## src/rtl/mem_arb_pkg.sv

```systemverilog
// mem_arb_pkg: shared types and defaults for the unified-memory arbiter
package mem_arb_pkg;
    typedef enum logic [1:0] {IDLE, ACCESS, DONE} state_t;
    typedef enum logic {GNT_IF, GNT_D} gnt_t;
    localparam int ACCESS_CYCLES_DEF = 1;
endpackage

```

## src/rtl/mem_arbiter_if.sv

```systemverilog
// mem_arb_if: fetch port, data port and memory bus of the arbiter
interface mem_arb_if;
    logic        if_req;
    logic [31:0] if_addr;
    logic        if_ack;
    logic [31:0] if_rdata;
    logic        d_req;
    logic        d_we;
    logic [31:0] d_addr;
    logic [31:0] d_wdata;
    logic        d_ack;
    logic [31:0] d_rdata;
    logic [31:0] mem_addr;
    logic [31:0] mem_wdata;
    logic        mem_read;
    logic        mem_write;
    logic [31:0] mem_rdata;
    modport slave (
        input  if_req, if_addr, d_req, d_we, d_addr, d_wdata, mem_rdata,
        output if_ack, if_rdata, d_ack, d_rdata, mem_addr, mem_wdata, mem_read, mem_write
    );
    modport master (
        output if_req, if_addr, d_req, d_we, d_addr, d_wdata, mem_rdata,
        input  if_ack, if_rdata, d_ack, d_rdata, mem_addr, mem_wdata, mem_read, mem_write
    );
endinterface

```

## src/rtl/mem_arbiter_rr_pick2.sv

```systemverilog
// rr_pick2: two-way round-robin picker; on a tie the port not granted last wins
module rr_pick2
    import mem_arb_pkg::*;
(
    input  logic a_req,
    input  logic b_req,
    input  gnt_t last,
    output gnt_t gnt,
    output logic valid
);
    always_comb begin
        gnt   = (a_req && b_req) ? ((last == GNT_D) ? GNT_IF : GNT_D) : (a_req ? GNT_IF : GNT_D);
        valid = a_req || b_req;
    end
endmodule

```

## src/rtl/mem_arbiter.sv

```systemverilog
// mem_arbiter: shares one memory between fetch and data ports with a fixed-length access
module mem_arbiter
    import mem_arb_pkg::*;
#(
    parameter int ACCESS_CYCLES = ACCESS_CYCLES_DEF
) (
    input logic      clk,
    input logic      reset,
    mem_arb_if.slave bus
);
    state_t     state;
    gnt_t       last;
    gnt_t       pick;
    logic       pick_v;
    logic       pick_we;
    logic       we;
    logic [3:0] cnt;

    rr_pick2 u_pick (
        .a_req(bus.if_req),
        .b_req(bus.d_req),
        .last (last),
        .gnt  (pick),
        .valid(pick_v)
    );

    assign pick_we = (pick == GNT_D) && bus.d_we;

    // last doubles as the owner of the transaction in flight
    always_ff @(posedge clk or negedge reset) begin
        if (!reset) begin
            state         <= IDLE;
            cnt           <= '0;
            last          <= GNT_D;
            we            <= 1'b0;
            bus.if_ack    <= 1'b0;
            bus.d_ack     <= 1'b0;
            bus.if_rdata  <= '0;
            bus.d_rdata   <= '0;
            bus.mem_addr  <= '0;
            bus.mem_wdata <= '0;
            bus.mem_read  <= 1'b0;
            bus.mem_write <= 1'b0;
        end else begin
            bus.if_ack <= 1'b0;
            bus.d_ack  <= 1'b0;
            case (state)
                IDLE: if (pick_v) begin
                    state         <= ACCESS;
                    last          <= pick;
                    cnt           <= 4'(ACCESS_CYCLES - 1);
                    we            <= pick_we;
                    bus.mem_addr  <= (pick == GNT_D) ? bus.d_addr : bus.if_addr;
                    bus.mem_wdata <= (pick == GNT_D) ? bus.d_wdata : 32'h0;
                    bus.mem_read  <= !pick_we;
                    bus.mem_write <= pick_we && (ACCESS_CYCLES == 1);
                end
                ACCESS: begin
                    cnt           <= cnt - 4'd1;
                    bus.mem_write <= we && (cnt == 4'd1);
                    if (cnt == 4'd0) begin
                        state         <= DONE;
                        cnt           <= '0;
                        bus.mem_addr  <= '0;
                        bus.mem_wdata <= '0;
                        bus.mem_read  <= 1'b0;
                        bus.mem_write <= 1'b0;
                        if (last == GNT_IF) begin
                            bus.if_ack <= 1'b1;
                            if (!we) bus.if_rdata <= bus.mem_rdata;
                        end else begin
                            bus.d_ack <= 1'b1;
                            if (!we) bus.d_rdata <= bus.mem_rdata;
                        end
                    end
                end
                default: state <= IDLE;
            endcase
        end
    end
endmodule

```

## src/flat_wrapper.sv

```systemverilog
// flat-port wrapper written by rule: the top's interface ports become plain ports
module mem_arbiter_flat import mem_arb_pkg::*;
#(
    parameter int ACCESS_CYCLES = ACCESS_CYCLES_DEF
)
  (clk, reset, bus_if_req, bus_if_addr, bus_d_req, bus_d_we, bus_d_addr, bus_d_wdata, bus_mem_rdata, bus_if_ack, bus_if_rdata, bus_d_ack, bus_d_rdata, bus_mem_addr, bus_mem_wdata, bus_mem_read, bus_mem_write);
  mem_arb_if bus_i ();
  input logic clk;
  input logic reset;
  input wire logic [$bits(bus_i.if_req)-1:0] bus_if_req;
  input wire logic [$bits(bus_i.if_addr)-1:0] bus_if_addr;
  input wire logic [$bits(bus_i.d_req)-1:0] bus_d_req;
  input wire logic [$bits(bus_i.d_we)-1:0] bus_d_we;
  input wire logic [$bits(bus_i.d_addr)-1:0] bus_d_addr;
  input wire logic [$bits(bus_i.d_wdata)-1:0] bus_d_wdata;
  input wire logic [$bits(bus_i.mem_rdata)-1:0] bus_mem_rdata;
  output wire logic [$bits(bus_i.if_ack)-1:0] bus_if_ack;
  output wire logic [$bits(bus_i.if_rdata)-1:0] bus_if_rdata;
  output wire logic [$bits(bus_i.d_ack)-1:0] bus_d_ack;
  output wire logic [$bits(bus_i.d_rdata)-1:0] bus_d_rdata;
  output wire logic [$bits(bus_i.mem_addr)-1:0] bus_mem_addr;
  output wire logic [$bits(bus_i.mem_wdata)-1:0] bus_mem_wdata;
  output wire logic [$bits(bus_i.mem_read)-1:0] bus_mem_read;
  output wire logic [$bits(bus_i.mem_write)-1:0] bus_mem_write;
  assign bus_i.if_req = bus_if_req;
  assign bus_i.if_addr = bus_if_addr;
  assign bus_i.d_req = bus_d_req;
  assign bus_i.d_we = bus_d_we;
  assign bus_i.d_addr = bus_d_addr;
  assign bus_i.d_wdata = bus_d_wdata;
  assign bus_i.mem_rdata = bus_mem_rdata;
  assign bus_if_ack = bus_i.if_ack;
  assign bus_if_rdata = bus_i.if_rdata;
  assign bus_d_ack = bus_i.d_ack;
  assign bus_d_rdata = bus_i.d_rdata;
  assign bus_mem_addr = bus_i.mem_addr;
  assign bus_mem_wdata = bus_i.mem_wdata;
  assign bus_mem_read = bus_i.mem_read;
  assign bus_mem_write = bus_i.mem_write;
  mem_arbiter #(.ACCESS_CYCLES(ACCESS_CYCLES)) u_core (.clk(clk), .reset(reset), .bus(bus_i));
endmodule
```

## config.mk

```make
export PLATFORM = asap7
export DESIGN_NAME = mem_arbiter_flat
export DESIGN_NICKNAME = d
export VERILOG_FILES = /design/src/rtl/mem_arb_pkg.sv /design/src/rtl/mem_arbiter_if.sv /design/src/rtl/mem_arbiter_rr_pick2.sv /design/src/rtl/mem_arbiter.sv /design/src/flat_wrapper.sv
export SDC_FILE = /design/constraint.sdc
export NUM_CORES = 1
export LEC_CHECK = 0
export ABC_AREA = 1
export BUFFER_PORTS_ARGS = -buffer_cell BUFx2_ASAP7_75t_R
export CAP_MARGIN = 20
export CORE_MARGIN = 1.2
export CORE_UTILIZATION = 54
export CORNER = WC
export DETAILED_ROUTE_END_ITERATION = 7
export PLACE_DENSITY = 0.83
export SLEW_MARGIN = 30
export SYNTH_ARGS = -nofsm -noshare
export SYNTH_HDL_FRONTEND = slang
export SYNTH_HIERARCHICAL = 1
export SYNTH_MINIMUM_KEEP_SIZE = 0
export SYNTH_SLANG_ARGS = --single-unit
```

## constraint.sdc

```tcl
# times in ps, capacitances in fF
create_clock -name clk -period 490 [get_ports clk]
set_clock_uncertainty 10 [all_clocks]
set_input_delay 98 -clock clk [delete_from_list [all_inputs] [get_ports clk]]
set_output_delay 98 -clock clk [all_outputs]
set_load 1 [all_outputs]
```

## asap7_excerpts/config.mk

```make
# Excerpt of asap7/config.mk
# The design's config.mk overrides what is set with ?=.
export DONT_USE_CELLS          = *x1p*_ASAP7* *xp*_ASAP7*
export DONT_USE_CELLS          += SDF* ICG*
export MIN_ROUTING_LAYER       ?= M2
export MIN_CLK_ROUTING_LAYER   ?= M4
export MAX_ROUTING_LAYER       ?= M7
```

## asap7_excerpts/tech.lef

```lef
# Excerpt of asap7/lef/asap7_tech_1x_201209.lef
LAYER M2
  TYPE ROUTING ;
  DIRECTION HORIZONTAL ;
  WIDTH 0.018 ;
  PITCH 0.045 0.036 ;
END M2
LAYER M3
  TYPE ROUTING ;
  DIRECTION VERTICAL ;
  PITCH 0.036 ;
  WIDTH 0.018 ;
END M3
LAYER M4
  TYPE ROUTING ;
  DIRECTION HORIZONTAL ;
  PITCH 0.048 ;
  WIDTH 0.024 ;
END M4
LAYER M5
  TYPE ROUTING ;
  DIRECTION VERTICAL ;
  PITCH 0.048 ;
  WIDTH 0.024 ;
END M5
LAYER M6
  TYPE ROUTING ;
  DIRECTION HORIZONTAL ;
  PITCH 0.064 ;
  WIDTH 0.032 ;
END M6
LAYER M7
  TYPE ROUTING ;
  DIRECTION VERTICAL ;
  PITCH 0.064 ;
  WIDTH 0.032 ;
  TYPE ROUTING ;
  DIRECTION VERTICAL ;
END M7
# Excerpt of asap7/lef/asap7sc7p5t_28_R_1x_220121a.lef
SITE asap7sc7p5t
  CLASS CORE ;
  SIZE 0.054 BY 0.270 ;
END asap7sc7p5t
```

## asap7_excerpts/setRC.tcl

```tcl
# Excerpt of asap7/setRC.tcl
# kohm/um and fF/um, for estimates until the routed wires are extracted.
set_layer_rc -layer M2 -resistance 4.62311E-02 -capacitance 1.84542E-01
set_layer_rc -layer M3 -resistance 3.63251E-02 -capacitance 1.53955E-01
set_layer_rc -layer M4 -resistance 2.03083E-02 -capacitance 1.89434E-01
set_layer_rc -layer M5 -resistance 1.93005E-02 -capacitance 1.71593E-01
set_layer_rc -layer M6 -resistance 1.18619E-02 -capacitance 1.76146E-01
set_layer_rc -layer M7 -resistance 1.25311E-02 -capacitance 1.47030E-01
set_wire_rc -signal -resistance 3.23151E-02 -capacitance 1.73323E-01
set_wire_rc -clock -resistance 5.13971E-02 -capacitance 1.44549E-01
```

## asap7_excerpts/cells.lib

```liberty
/* Excerpt of the cell library that the flow read, with its values unchanged. Cells: for some kinds
   of gate, the type with the most total area after synthesis of the first run. It also covers part
   of the worst setup path after layout of the first run. Delay tables are given for some arcs of
   that path, cut to the rows and columns near its slews and loads. Further tables are examples,
   with their first few index points only. Units and nominal conditions, the same in each file, are
   given once. Everything else is left out. */
/* asap7/lib/NLDM/asap7sc7p5t_AO_RVT_SS_nldm_211120.lib.gz */
library (asap7sc7p5t_AO_RVT_SS_nldm_211120) {
  delay_model : table_lookup;
  capacitive_load_unit (1,ff);
  leakage_power_unit : "1pW";
  time_unit : "1ps";
  voltage_unit : "1V";
  nom_temperature : 100;
  nom_voltage : 0.63;
  operating_conditions (PVT_0P63V_100C) {
    process : 1;
    temperature : 100;
    voltage : 0.63;
  }
  lu_table_template (delay_template_7x7_x1) {
    variable_1 : input_net_transition;
    variable_2 : total_output_net_capacitance;
  }
  cell (AOI21x1_ASAP7_75t_R) {
    area : 0.11664;
    leakage_power () {
      value : 1808.77;
    }
    pin (Y) {
      direction : output;
      function : "(!A1 * !B) + (!A2 * !B)";
      timing () {
        related_pin : "A2";
        timing_sense : negative_unate;
        timing_type : combinational;
        cell_fall (delay_template_7x7_x1) {
          index_1 ("40, 80, 160");
          index_2 ("0.72, 1.44");
          values ( \
            "18.6395, 22.541", \
            "24.4208, 29.4276", \
            "32.1549, 38.9554" \
          );
        }
      }
    }
    pin (A1) {
      direction : input;
      capacitance : 1.02945;
      rise_capacitance : 1.02081;
      fall_capacitance : 1.02945;
    }
    pin (A2) {
      direction : input;
      capacitance : 0.885352;
      rise_capacitance : 0.885352;
      fall_capacitance : 0.883103;
    }
    pin (B) {
      direction : input;
      capacitance : 1.06635;
      rise_capacitance : 1.06635;
      fall_capacitance : 1.06424;
    }
  }
}
/* asap7/lib/NLDM/asap7sc7p5t_INVBUF_RVT_SS_nldm_220122.lib.gz */
library (asap7sc7p5t_INVBUF_RVT_SS_nldm_211120) {
  lu_table_template (delay_template_7x7_x1) {
    variable_1 : input_net_transition;
    variable_2 : total_output_net_capacitance;
  }
  cell (BUFx16f_ASAP7_75t_R) {
    area : 0.32076;
    pin (Y) {
      direction : output;
      function : "A";
      timing () {
        related_pin : "A";
        timing_sense : positive_unate;
        timing_type : combinational;
        cell_rise (delay_template_7x7_x1) {
          index_1 ("20, 40, 80, 160");
          index_2 ("23.04, 46.08, 92.16");
          values ( \
            "37.8355, 48.1727, 67.9728", \
            "44.8401, 55.1821, 74.9987", \
            "55.8345, 66.3471, 86.0298", \
            "70.9935, 81.7401, 101.463" \
          );
        }
      }
    }
    pin (A) {
      direction : input;
      capacitance : 2.1762;
      rise_capacitance : 2.1762;
      fall_capacitance : 2.17447;
    }
  }
  cell (INVx1_ASAP7_75t_R) {
    area : 0.04374;
    leakage_power () {
      value : 707.158;
    }
    pin (Y) {
      direction : output;
      function : "!A";
    }
    pin (A) {
      direction : input;
      capacitance : 0.578766;
      rise_capacitance : 0.578766;
      fall_capacitance : 0.578112;
    }
  }
  cell (INVx2_ASAP7_75t_R) {
    area : 0.05832;
    pin (Y) {
      direction : output;
      function : "!A";
      timing () {
        related_pin : "A";
        timing_sense : negative_unate;
        timing_type : combinational;
        cell_rise (delay_template_7x7_x1) {
          index_1 ("40, 80");
          index_2 ("2.88, 5.76, 11.52");
          values ( \
            "26.0429, 36.1645, 54.5015", \
            "34.8508, 49.1032, 69.9361" \
          );
        }
      }
    }
    pin (A) {
      direction : input;
      capacitance : 1.10936;
      rise_capacitance : 1.10936;
      fall_capacitance : 1.10765;
    }
  }
}
/* asap7/lib/NLDM/asap7sc7p5t_OA_RVT_SS_nldm_211120.lib.gz */
library (asap7sc7p5t_OA_RVT_SS_nldm_211120) {
  cell (OAI21x1_ASAP7_75t_R) {
    area : 0.11664;
    leakage_power () {
      value : 1909.21;
    }
    pin (Y) {
      direction : output;
      function : "(!A1 * !A2) + (!B)";
    }
    pin (A1) {
      direction : input;
      capacitance : 1.02824;
      rise_capacitance : 1.02824;
      fall_capacitance : 1.01848;
    }
    pin (A2) {
      direction : input;
      capacitance : 0.874367;
      rise_capacitance : 0.874367;
      fall_capacitance : 0.872499;
    }
    pin (B) {
      direction : input;
      capacitance : 1.16756;
      rise_capacitance : 1.16664;
      fall_capacitance : 1.16756;
    }
  }
}
/* asap7/lib/NLDM/asap7sc7p5t_SEQ_RVT_SS_nldm_220123.lib */
library (asap7sc7p5t_SEQ_RVT_SS_nldm_220123) {
  power_lut_template (passive_power_template_7x1) {
    variable_1 : input_transition_time;
  }
  cell (DFFASRHQNx1_ASAP7_75t_R) {
    area : 0.37908;
    leakage_power () {
      value : 4004.39;
    }
    pin (QN) {
      direction : output;
      function : "IQN";
    }
    pin (CLK) {
      direction : input;
      capacitance : 0.433982;
      rise_capacitance : 0.433982;
      fall_capacitance : 0.433396;
      internal_power () {
        when : "(!D * !RESETN * !SETN * !QN)";
        rise_power (passive_power_template_7x1) {
          index_1 ("5, 10, 20");
          values ( \
            "0.212268, 0.210696, 0.208206" \
          );
        }
      }
    }
    pin (D) {
      direction : input;
      capacitance : 0.527811;
      rise_capacitance : 0.527811;
      fall_capacitance : 0.521693;
    }
    pin (RESETN) {
      direction : input;
      capacitance : 0.704025;
      rise_capacitance : 0.704025;
      fall_capacitance : 0.701066;
    }
    pin (SETN) {
      direction : input;
      capacitance : 1.02641;
      rise_capacitance : 1.02641;
      fall_capacitance : 1.0259;
    }
    ff (IQN,IQNN) {
      clear : "!SETN";
      clocked_on : "CLK";
      next_state : "!D";
      preset : "!RESETN";
    }
  }
}
/* asap7/lib/NLDM/asap7sc7p5t_SIMPLE_RVT_SS_nldm_211120.lib.gz */
library (asap7sc7p5t_SIMPLE_RVT_SS_nldm_211120) {
  lu_table_template (delay_template_7x7_x1) {
    variable_1 : input_net_transition;
    variable_2 : total_output_net_capacitance;
  }
  cell (NAND2x1_ASAP7_75t_R) {
    area : 0.08748;
    leakage_power () {
      value : 1019.9;
    }
    pin (Y) {
      direction : output;
      function : "(!A) + (!B)";
    }
    pin (A) {
      direction : input;
      capacitance : 0.924899;
      rise_capacitance : 0.924899;
      fall_capacitance : 0.89242;
    }
    pin (B) {
      direction : input;
      capacitance : 0.924444;
      rise_capacitance : 0.924352;
      fall_capacitance : 0.924444;
    }
  }
  cell (NOR2x2_ASAP7_75t_R) {
    area : 0.1458;
    pin (Y) {
      direction : output;
      function : "(!A * !B)";
      timing () {
        related_pin : "B";
        timing_sense : negative_unate;
        timing_type : combinational;
        cell_fall (delay_template_7x7_x1) {
          index_1 ("20, 40, 80");
          index_2 ("2.88, 5.76, 11.52");
          values ( \
            "19.4243, 26.5561, 40.7421", \
            "25.9905, 34.0992, 48.1849", \
            "35.3628, 46.5631, 63.4651" \
          );
        }
      }
    }
    pin (A) {
      direction : input;
      capacitance : 1.81013;
      rise_capacitance : 1.75854;
      fall_capacitance : 1.81013;
    }
    pin (B) {
      direction : input;
      capacitance : 1.92722;
      rise_capacitance : 1.92722;
      fall_capacitance : 1.9247;
    }
  }
}
```

# Use of the excerpt's cells after synthesis of the first run
# synth_cells_by_type
cell	n	total_area_um2
DFFASRHQNx1	140	53.071
OAI21x1	165	19.246
INVx1	206	9.010
AOI21x1	64	7.465
NAND2x1	71	6.211
NOR2x2	2	0.292
INVx2	3	0.175
other types (18)	181	19.085
all cells	832	114.555

# Slew, load and delay along the final worst setup path of the first run
# Loads are pin plus wire capacitance. Wire resistance can move a delay away from a plain table lookup.
# layout_launch
path_kind	reg2reg
launch_clock_arrival_ps	120.6
# layout_path_arcs
cell	pins	edges	wire_delay_in_ps	input_slew_ps	fanout	load_cap_fF	cell_delay_ps	out_arrival_ps
DFFASRHQNx1	CLK to QN	rise to fall	0.0	21.8	3	2.37	105.0	225.5
INVx2	A to Y	fall to rise	0.2	55.4	4	4.78	37.0	262.8
NOR2x2	B to Y	rise to fall	0.3	48.2	3	3.64	30.1	293.1
OAI21x1	B to Y	fall to rise	0.2	40.0	2	1.75	22.8	316.2
BUFx6f	A to Y	rise to rise	0.2	42.8	18	24.18	54.0	370.4
BUFx16f	A to Y	rise to rise	5.7	71.2	18	25.08	52.0	428.1
BUFx16f	A to Y	rise to rise	6.7	41.0	33	34.92	43.9	478.7
AOI21x1	A2 to Y	rise to fall	14.7	64.3	1	1.25	25.5	518.9
AOI21x1	B to Y	fall to rise	0.1	52.7	1	0.73	26.8	545.8
# layout_capture
t_arrival_ps	545.9
t_required_ps	566.7
path_slack_ps	20.8

==> results of run 1 <==
-- state kept, by name, summed over array words and instances (netlist names) --
signal and cells:
u_core/state 2, u_core/bus.mem_addr 32, u_core/bus.mem_write 1, u_core/bus.if_ack 1, u_core/cnt 4, u_core/last 1, u_core/bus.mem_wdata 32, u_core/bus.d_rdata 32
u_core/bus.d_ack 1, u_core/bus.if_rdata 32, u_core/bus.mem_read 1, u_core/we 1
-- power by group through the flow --
stage / Combinational (uW) / Sequential [uW] / Clock [uW]
2_1_floorplan: 595 / 506 / 0
4_1_cts: 812 / 510 / 259
6_report: 813 / 508 / 257
3_3_place_gp: 796 / 512 / 0
5_1_grt: 862 / 515 / 269
3_5_place_dp: 806 / 515 / 0
-- cell families (layout without fill, tap and decap cells) --
logic type | Yosys count | in the layout | share of synthesized area (%)
AO/OA/AOI/OAI | 268 | 268 | 26.42
buffers and inverters | 265 | 573 | 12.55
AND/OR/NAND/NOR | 157 | 157 | 14.52
flip-flops | 140 | 140 | 46.33
other | 1 | 140 | 0.03818
XOR/XNOR | 1 | 1 | 0.1400
-- per-layer routing --
layer	vias up	track usage, %	part of all wire, %
M7	-	0	0
M6	0	0	0
M5	0	4.650	6.6
M4	192	3.918	11
M3	598	21.89	49
M2	4534	23.36	33
M1	3278	-	-
-- worst min path at each step --
| stage | startpoint | end | slack [ps] | cells past startpoint |
|---|---|---|---|---|
| floorplan | reset | u_core/last$_DFFE_PN1P_ | 45 | 0 |
| global placement | u_core/bus.mem_wdata[28]$_DFFE_PN0P_ | u_core/bus.mem_wdata[28]$_DFFE_PN0P_ | 71 | 1 |
| detailed placement | u_core/bus.mem_wdata[29]$_DFFE_PN0P_ | u_core/bus.mem_wdata[29]$_DFFE_PN0P_ | 73 | 1 |
| CTS | bus_mem_rdata[10] | u_core/bus.d_rdata[10]$_DFFE_PN0P_ | 0.4 | 3 |
| global route | bus_d_addr[13] | u_core/bus.mem_addr[13]$_DFFE_PN0P_ | 12 | 4 |
| finish | bus_d_addr[20] | u_core/bus.mem_addr[20]$_DFFE_PN0P_ | 17 | 4 |
-- worst max-delay path: cells and delay by family (launching register included) --
family | cells | cell delay (ps)
buf+inv | 4 | 187
flops | 1 | 105
compound gates | 3 | 75
simple gates | 1 | 30
-- area by class of cell --
| cell class | instances | area, um^2 |
|---|---|---|
| clock buffers | 22 | 4.228 |
| clock inverters | 10 | 1.152 |
| fillers | 1119 | 56.88 |
| inverters | 210 | 9.287 |
| multi-input cells | 426 | 47.06 |
| flip-flops and latches | 140 | 53.07 |
| well taps | 106 | 3.091 |
| tie cells | 140 | 6.124 |
| repair buffers | 331 | 26.20 |
-- synth_stat cells, types with 2 or more instances --
cell / count / area share, %
AND2x2: 3 / 0.23
AND3x1: 3 / 0.23
AO21x1: 35 / 2.7
AOI21x1: 64 / 6.5
BUFx2: 35 / 2.2
BUFx3: 3 / 0.23
BUFx4f: 6 / 0.61
BUFx6f: 11 / 1.4
DFFASRHQNx1: 140 / 46
INVx1: 206 / 7.9
INVx2: 3 / 0.15
NAND2x1: 71 / 5.4
NAND2x2: 4 / 0.51
NAND3x1: 34 / 4.8
NOR2x1: 37 / 2.8
NOR2x2: 2 / 0.25
OA21x2: 2 / 0.18
OAI21x1: 165 / 17
OAI22x1: 2 / 0.25
-- what timing repair did --
item | in CTS | in global routing
hold buffers | 32 | 3
setup buffers | 0 | 4
hold endpoints to repair | 89 | 6
setup endpoints to repair | 0 | 24
-- stage by stage --
stage	hold slack, ps	setup slack [ps]	total power [uW]	cell area (um^2)	util [%]
2_1_floorplan	45.16	63.05	1101	120.6	-
3_3_place_gp	71.07	57.77	1309	140.7	67.95
3_5_place_dp	72.50	49.28	1322	140.7	67.95
4_1_cts	0.3693	46.28	1580	148.4	71.67
5_1_grt	12.18	7.688	1645	150.2	72.54
6_report	17.19	20.77	1577	150.2	72.54
==> impl_metrics.env, run 1 <==
export IMPL_grt_pass1_vias=8480
export IMPL_cp_max_fo=33
export IMPL_cap_violations=0
export IMPL_clockBufferDepth=2
export IMPL_p_leak_uw=1.394
export IMPL_syn_area_um2=114.6
export IMPL_seqPwrFrac_pct=32.2
export IMPL_worstReg2RegStart="u_core/state[1]$_DFFE_PN0P_"
export IMPL_vias_per_cell=6.211
export IMPL_ys_ff_latch=140
export IMPL_m3WireLength_um=1257
export IMPL_die_w_um=16.96
export IMPL_htreeDepth=4
export IMPL_cts_root_buf="BUFx4"
export IMPL_crit_path_end="u_core/bus.mem_addr[10]$_DFFE_PN0P_"
export IMPL_power_density_mw_per_mm2=10500
export IMPL_worst_pin_slew_ps=192.7
export IMPL_cts_tree="built"
export IMPL_finalWirelength_um=2550
export IMPL_cpPeakStageDelay_ps=105
export IMPL_timing_final_crit_share_pct=95.76
export IMPL_startpoint="u_core/state[1]$_DFFE_PN0P_"
export IMPL_setup_viol=0
export IMPL_avgSynthCellArea_um2=0.1377
export IMPL_portBuffers=264
export IMPL_fin_crit_ps=469.2
export IMPL_post_layout_nonfiller_instances=1385
export IMPL_setup_tns_final_ps=0
export IMPL_async_flop_share_pct=100.0
export IMPL_wl_per_cell_um=1.841
export IMPL_yosys_warnings=34
export IMPL_crit_type="reg2reg"
export IMPL_status="completed"
export IMPL_insertion_delay_ps=121
export IMPL_ys_types=25
export IMPL_comb_power_share_pct=51.5
export IMPL_ys_flop_type="DFFASRHQNx1"
export IMPL_fp_row_count=53
export IMPL_slew_headroom_pct=39.79
export IMPL_worstReg2RegEnd="u_core/bus.mem_addr[10]$_DFFE_PN0P_"
export IMPL_hold_path_class="in2reg"
export IMPL_dieArea_um2=287.8
export IMPL_final_common_cell="BUFx2"
export IMPL_switching_share_pct=41.79
export IMPL_gr_usage_all_layers_pct=10.93
export IMPL_drive_above_1_share_pct=29.87
export IMPL_grt_overflow=0
export IMPL_grt_setup_unrepaired="false"
export IMPL_clk_pin_slew_ps=23
export IMPL_r2r_slack_ps=21
export IMPL_cts_sinks=140
export IMPL_nets=1399
export IMPL_reg2reg_depth=8
export IMPL_cp_start_kind="flop"
export IMPL_routed_via_count=8602
export IMPL_fmax_mhz=2131
export IMPL_cts_buffers_inserted=17
export IMPL_drt_iter0_markers=204
export IMPL_cp_end_kind="flop"
export IMPL_seq_area_frac_synth_pct=46.33
export IMPL_wl_m4_um=276
export IMPL_syn2layout_area_growth_pct=31.13
export IMPL_hold_viol=0
export IMPL_p_sw_uw=659.1
export IMPL_dp_hpwl_um=1885
export IMPL_start_util_pct=55.32
export IMPL_dr_pass1_iters=3
export IMPL_required_ps=567
export IMPL_core_area_um2=207.1
export IMPL_fp_dieH_um=16.96
export IMPL_wl_m2_um=848
export IMPL_ir_drop_mv=3.792
export IMPL_route_detailed_drc=0
export IMPL_placedCellCount=1310
export IMPL_cp_slowest_cell="DFFASRHQNx1"
export IMPL_io_pins=265
export IMPL_cts_resized=0
export IMPL_path_cells="INVx2, NOR2x2, OAI21x1, BUFx6f, BUFx16f, BUFx16f, AOI21x1, AOI21x1"
export IMPL_arrival_ps=546
export IMPL_routabilityCongestion=0.5491
export IMPL_p_int_uw=916.7
export IMPL_mostFrequentLayoutCells="BUFx2, INVx1, OAI21x1"
export IMPL_syn_inst=832
export IMPL_grt_pass1_wl_um=4073
export IMPL_final_antenna_net_count=0
export IMPL_grt_max_degree=78
export IMPL_n_antenna_cell=0
export IMPL_slew_violations=0
export IMPL_p_clk_share_pct=16.3
Power figures use the tool's default switching activity.
==> run 2: changes to the inputs <==
--- a/config.mk
+++ b/config.mk
@@ -13,7 +13,8 @@
 export CORNER = WC
 export DETAILED_ROUTE_END_ITERATION = 7
 export PLACE_DENSITY = 0.83
-export SLEW_MARGIN = 30
+export REMOVE_ABC_BUFFERS = 1
+export SLEW_MARGIN = 20
 export SYNTH_ARGS = -nofsm -noshare
 export SYNTH_HDL_FRONTEND = slang
 export SYNTH_HIERARCHICAL = 1
==> run 2 against run 1 <==
  * Global-route usage grew 0.25 points
  * Maximum frequency grew 7.4%
  * Final cell count shrank 0.36%
  * Critical path type unchanged
  * Register-to-register slack gained 32 ps
  * Hold slack lost 8.5 ps
  * Sequential power is essentially flat
  * Non-clock buffer count shrank 5
  * Total power shrank 0.57%
  * Sequential share of layout area grew 0.43 points
  * Worst setup slack gained 32 ps
  * Utilization shrank 0.87 points
  * First-iteration DRC count shrank 14%
==> impl_metrics.env, run 2 (synthesized netlist as in run 1, its figures left out) <==
export IMPL_status="completed"
export IMPL_start_util_pct=55.32
export IMPL_slew_headroom_pct=26.25
export IMPL_cap_violations=0
export IMPL_reg2reg_depth=5
export IMPL_n_antenna_cell=0
export IMPL_vias_per_cell=6.174
export IMPL_mostFrequentLayoutCells="BUFx2, INVx1, OAI21x1"
export IMPL_route_detailed_drc=0
export IMPL_cts_sinks=140
export IMPL_clockBufferDepth=2
export IMPL_cts_tree="built"
export IMPL_ir_drop_mv=3.568
export IMPL_cp_max_fo=44
export IMPL_gr_usage_all_layers_pct=11.17
export IMPL_cp_end_kind="flop"
export IMPL_insertion_delay_ps=122
export IMPL_slew_violations=0
export IMPL_final_antenna_net_count=0
export IMPL_nets=1394
export IMPL_dr_pass1_iters=4
export IMPL_setup_viol=0
export IMPL_fin_crit_ps=436.9
export IMPL_hold_viol=0
export IMPL_r2r_slack_ps=53
export IMPL_worst_slack_ps=53.09
export IMPL_syn2layout_area_growth_pct=29.57
export IMPL_fp_row_count=53
export IMPL_worstReg2RegStart="u_core/state[0]$_DFFE_PN0P_"
export IMPL_cp_start_kind="flop"
export IMPL_p_leak_uw=1.353
export IMPL_die_w_um=16.96
export IMPL_fin_util_pct=71.67
export IMPL_portBuffers=264
export IMPL_fp_dieH_um=16.96
export IMPL_finalWirelength_um=2598
export IMPL_dp_hpwl_um=1940
export IMPL_cts_setup_buffers=0
export IMPL_core_area_um2=207.1
export IMPL_io_pins=265
export IMPL_grt_pass1_wl_um=4129
export IMPL_worst_pin_slew_ps=236.0
export IMPL_crit_type="reg2reg"
export IMPL_wl_per_cell_um=1.883
export IMPL_timing_final_crit_share_pct=89.17
export IMPL_pre_cts_ws_ps=57.05
export IMPL_required_ps=565
export IMPL_htreeDepth=4
export IMPL_drt_iter0_markers=175
export IMPL_drive_above_1_share_pct=29.59
export IMPL_grt_setup_unrepaired="false"
export IMPL_grt_pass1_vias=8401
export IMPL_hold_path_class="in2async"
export IMPL_routabilityCongestion=0.5726
export IMPL_post_layout_nonfiller_instances=1380
export IMPL_routed_via_count=8520
export IMPL_dieArea_um2=287.8
export IMPL_grt_overflow=0
export IMPL_setup_tns_final_ps=0
export IMPL_grt_max_degree=78
export IMPL_startpoint="u_core/state[0]$_DFFE_PN0P_"
export IMPL_power_density_mw_per_mm2=10570
export IMPL_clk_pin_slew_ps=23
export IMPL_worstReg2RegEnd="u_core/bus.mem_addr[29]$_DFFE_PN0P_"
export IMPL_cts_buffers_inserted=17
export IMPL_final_common_cell="BUFx2"
export IMPL_placedCellCount=1315
export IMPL_cts_root_buf="BUFx4"
export IMPL_arrival_ps=512
export IMPL_fmax_mhz=2289
run 2: cell count changes in the layout (fill, tap and decap cells not counted), moves of 2 or more:
cell | before | now
INVx4 | 2 | 4
BUFx10 | 19 | 17
BUFx16f | 4 | 0
BUFx3 | 4 | 6
run 2: per-stage QoR:
step / instance area, um^2 / hold WS, ps / power, uW
2_1_floorplan: 115.5 / 45.16 / 1077
3_3_place_gp: 141.0 / 72.07 / 1311
3_5_place_dp: 141.0 / 73.00 / 1324
4_1_cts: 148.4 / 0.5029 / 1577
5_1_grt: 148.4 / 7.535 / 1636
6_report: 148.4 / 8.680 / 1568
run 2: power breakdown:
| part | switching (uW) | total [uW] | internal, uW |
|---|---|---|---|
| combinational | 493 | 807 | 313 |
| clock | 110 | 251 | 141 |
| sequential | 57.2 | 510 | 453 |
run 2: worst max-delay path, stage by stage (launching register included):
cell         delay [ps]
DFFASRHQNx1         135
INVx2                27
OA21x2               44
BUFx5                98
AOI21x1              44
AOI21x1              27
run 2: layout make-up:
| class | instances | area [um^2] |
|---|---|---|
| flip-flops and latches | 140 | 53.07 |
| inverters | 210 | 9.287 |
| repair buffers | 326 | 24.76 |
| clock inverters | 11 | 1.035 |
| fillers | 1124 | 58.67 |
| multi-input cells | 426 | 47.06 |
| clock buffers | 21 | 3.995 |
| well taps | 106 | 3.091 |
| tie cells | 140 | 6.124 |
run 2: layer usage:
layer | routed length (um) | vias up | global-route usage, % | part of all wire, %
M1 | - | 3268 | - | -
M2 | 806 | 4483 | 22.38 | 31
M3 | 1333 | 576 | 23.58 | 51
M4 | 258 | 188 | 3.727 | 9.9
M5 | 196 | 3 | 5.105 | 7.5
M6 | 2 | 2 | 0 | 0.077
M7 | 0 | - | 0 | 0
run 2: worst max-delay path by stage:
stage | endpoint
after detailed placement | u_core/bus.mem_addr[23]$_DFFE_PN0P_
after global placement | u_core/bus.mem_addr[19]$_DFFE_PN0P_
after CTS | u_core/bus.mem_addr[29]$_DFFE_PN0P_
after floorplan | u_core/bus.mem_addr[0]$_DFFE_PN0P_
final | u_core/bus.mem_addr[29]$_DFFE_PN0P_
after global routing | u_core/bus.mem_addr[29]$_DFFE_PN0P_
run 2: timing repair:
| item | CTS | global route |
|---|---|---|
| hold endpoints to repair | 114 | 2 |
| resized for setup | 0 | 0 |
| hold buffers | 32 | 1 |
==> run 3: changes to the inputs <==
--- a/config.mk
+++ b/config.mk
@@ -12,6 +12,7 @@
 export CORE_UTILIZATION = 54
 export CORNER = WC
 export DETAILED_ROUTE_END_ITERATION = 7
+export HOLD_SLACK_MARGIN = 15.0
 export PLACE_DENSITY = 0.83
 export REMOVE_ABC_BUFFERS = 1
 export SLEW_MARGIN = 20
==> run 3 against run 2 <==
  * Sequential power is essentially flat
  * Flip-flop and latch count is the same
  * Wire length is 0.58% higher
  * Design area up 0.64%
  * Worst setup slack improved by 1.5 ps
  * Via count increased by 0.39%
  * Hold slack better by 10 ps
  * Clock power about the same
  * Critical path depth unchanged
==> impl_metrics.env, run 3 (synthesized netlist as in run 1, its figures left out) <==
export IMPL_htreeDepth=4
export IMPL_die_w_um=16.96
export IMPL_vias_per_cell=6.140
export IMPL_grt_pass1_wl_um=4139
export IMPL_cts_sinks=140
export IMPL_switching_share_pct=42.06
export IMPL_routabilityCongestion=0.5726
export IMPL_ir_drop_mv=3.566
export IMPL_p_clk_share_pct=16.0
export IMPL_path_cells="INVx2, OA21x2, BUFx5, AOI21x1, AOI21x1"
export IMPL_worst_slack_ps=54.59
export IMPL_power_density_mw_per_mm2=10510
export IMPL_hold_slack_ps=18.64
export IMPL_crit_path_frequent_cell="AOI21x1"
export IMPL_drive_above_1_share_pct=30.30
export IMPL_nets=1407
export IMPL_placedCellCount=1315
export IMPL_cts_root_buf="BUFx4"
export IMPL_clockBufferDepth=2
export IMPL_crit_family="flip-flops"
export IMPL_cts_setup_buffers=0
export IMPL_multiInputGateArea_um2=47.06
export IMPL_p_sw_uw=660.3
export IMPL_cpPeakStageDelay_ps=135
export IMPL_final_antenna_net_count=0
export IMPL_hold_viol=0
export IMPL_routed_via_count=8553
export IMPL_status="completed"
export IMPL_wl_per_cell_um=1.876
export IMPL_grt_setup_unrepaired="false"
export IMPL_register_area_um2=53.07
export IMPL_core_area_um2=207.1
export IMPL_cap_violations=0
export IMPL_fin_util_pct=72.13
export IMPL_seqPwrFrac_pct=32.5
export IMPL_drt_iter0_markers=171
export IMPL_cp_end_kind="flop"
export IMPL_fp_row_count=53
export IMPL_arrival_ps=511
export IMPL_syn2layout_area_growth_pct=30.39
export IMPL_setup_tns_final_ps=0
export IMPL_start_util_pct=55.32
export IMPL_crit_type="reg2reg"
export IMPL_cp_start_kind="flop"
export IMPL_postCtsHoldBufs=36
export IMPL_required_ps=566
export IMPL_dp_hpwl_um=1940
export IMPL_dr_pass1_iters=4
export IMPL_finalWirelength_um=2613
export IMPL_cts_resized=0
export IMPL_gr_usage_all_layers_pct=11.20
export IMPL_cts_tree="built"
export IMPL_portBuffers=264
export IMPL_comb_power_share_pct=51.5
export IMPL_grt_overflow=0
export IMPL_p_leak_uw=1.366
export IMPL_setup_viol=0
export IMPL_cp_max_fo=44
export IMPL_fin_crit_ps=435.4
export IMPL_fp_dieH_um=16.96
export IMPL_pre_cts_ws_ps=57.05
export IMPL_insertion_delay_ps=122
export IMPL_hold_path_class="in2reg"
export IMPL_grt_pass1_vias=8424
export IMPL_nFillCells=1119
export IMPL_p_int_uw=908.2
export IMPL_post_layout_nonfiller_instances=1393
export IMPL_route_detailed_drc=0
export IMPL_slew_headroom_pct=27.16
export IMPL_fmax_mhz=2297
export IMPL_path_buf_inv=2
export IMPL_cts_buffers_inserted=17
export IMPL_mostFrequentLayoutCells="BUFx2, INVx1, OAI21x1"
export IMPL_dieArea_um2=287.8
export IMPL_n_antenna_cell=0
export IMPL_worst_pin_slew_ps=233.1
export IMPL_cp_slowest_cell="DFFASRHQNx1"
export IMPL_clk_pin_slew_ps=22
export IMPL_timing_final_crit_share_pct=88.86
export IMPL_slew_violations=0
export IMPL_grt_max_degree=78
export IMPL_final_common_cell="BUFx2"
export IMPL_io_pins=265
[run 3: changes by cell type in the layout (fill, tap and decap cells not counted), sizes merged]
cell and delta:
BUF +13
[run 3: routing by layer]
metal | part of all wire (%) | up-vias | global-route usage [%] | wire length (um)
M7 | 0 | - | 0 | 0
M6 | 0.077 | 0 | 0 | 2
M5 | 7.6 | 2 | 5.134 | 198
M4 | 9.8 | 190 | 3.713 | 257
M3 | 52 | 584 | 23.67 | 1349
M2 | 31 | 4483 | 22.40 | 805
M1 | - | 3294 | - | -
[run 3: worst min-delay path, delay by kind of cell]
family	cells	cell delay [ps]
buf+inv	1	24
simple gates	1	12
compound gates	2	40
[run 3: through the flow]
stage,total power (uW),area [um^2]
floorplan,1077,115.5
global placement,1311,141.0
detailed placement,1324,141.0
CTS,1577,148.6
global route,1637,149.4
finish,1570,149.4
[run 3: power groups by stage]
| stage | registers [uW] | clock network [uW] | logic (uW) |
|---|---|---|---|
| after floorplan | 508 | 0 | 569 |
| after global placement | 513 | 0 | 798 |
| after detailed placement | 516 | 0 | 808 |
| after CTS | 510 | 253 | 814 |
| after global routing | 517 | 262 | 858 |
| final | 510 | 251 | 808 |
[run 3: final timing paths]
check                                                     from                                   to  slack, ps  depth (start not counted)
max                                u_core/state[0]$_DFFE_PN0P_  u_core/bus.mem_addr[29]$_DFFE_PN0P_         55                          5
min in group asynchronous                                reset  u_core/bus.if_rdata[12]$_DFFE_PN0P_         32                          3
max in group asynchronous                                reset   u_core/bus.if_rdata[6]$_DFFE_PN0P_        284                          4
min                                             bus_d_addr[20]  u_core/bus.mem_addr[20]$_DFFE_PN0P_         19                          4
max reg2reg                        u_core/state[0]$_DFFE_PN0P_  u_core/bus.mem_addr[29]$_DFFE_PN0P_         55                          5
min reg2reg                u_core/bus.mem_wdata[0]$_DFFE_PN0P_  u_core/bus.mem_wdata[0]$_DFFE_PN0P_         73                          1
[run 3: final cells by class]
class / count / share of cell area [%]
sequential: 140 / 35.53
tie: 140 / 4.100
tap: 106 / 2.069
timing repair buffer: 339 / 17.21
clock inverter: 11 / 0.6930
clock buffer: 21 / 2.674
multi-input combinational: 426 / 31.51
inverter: 210 / 6.218
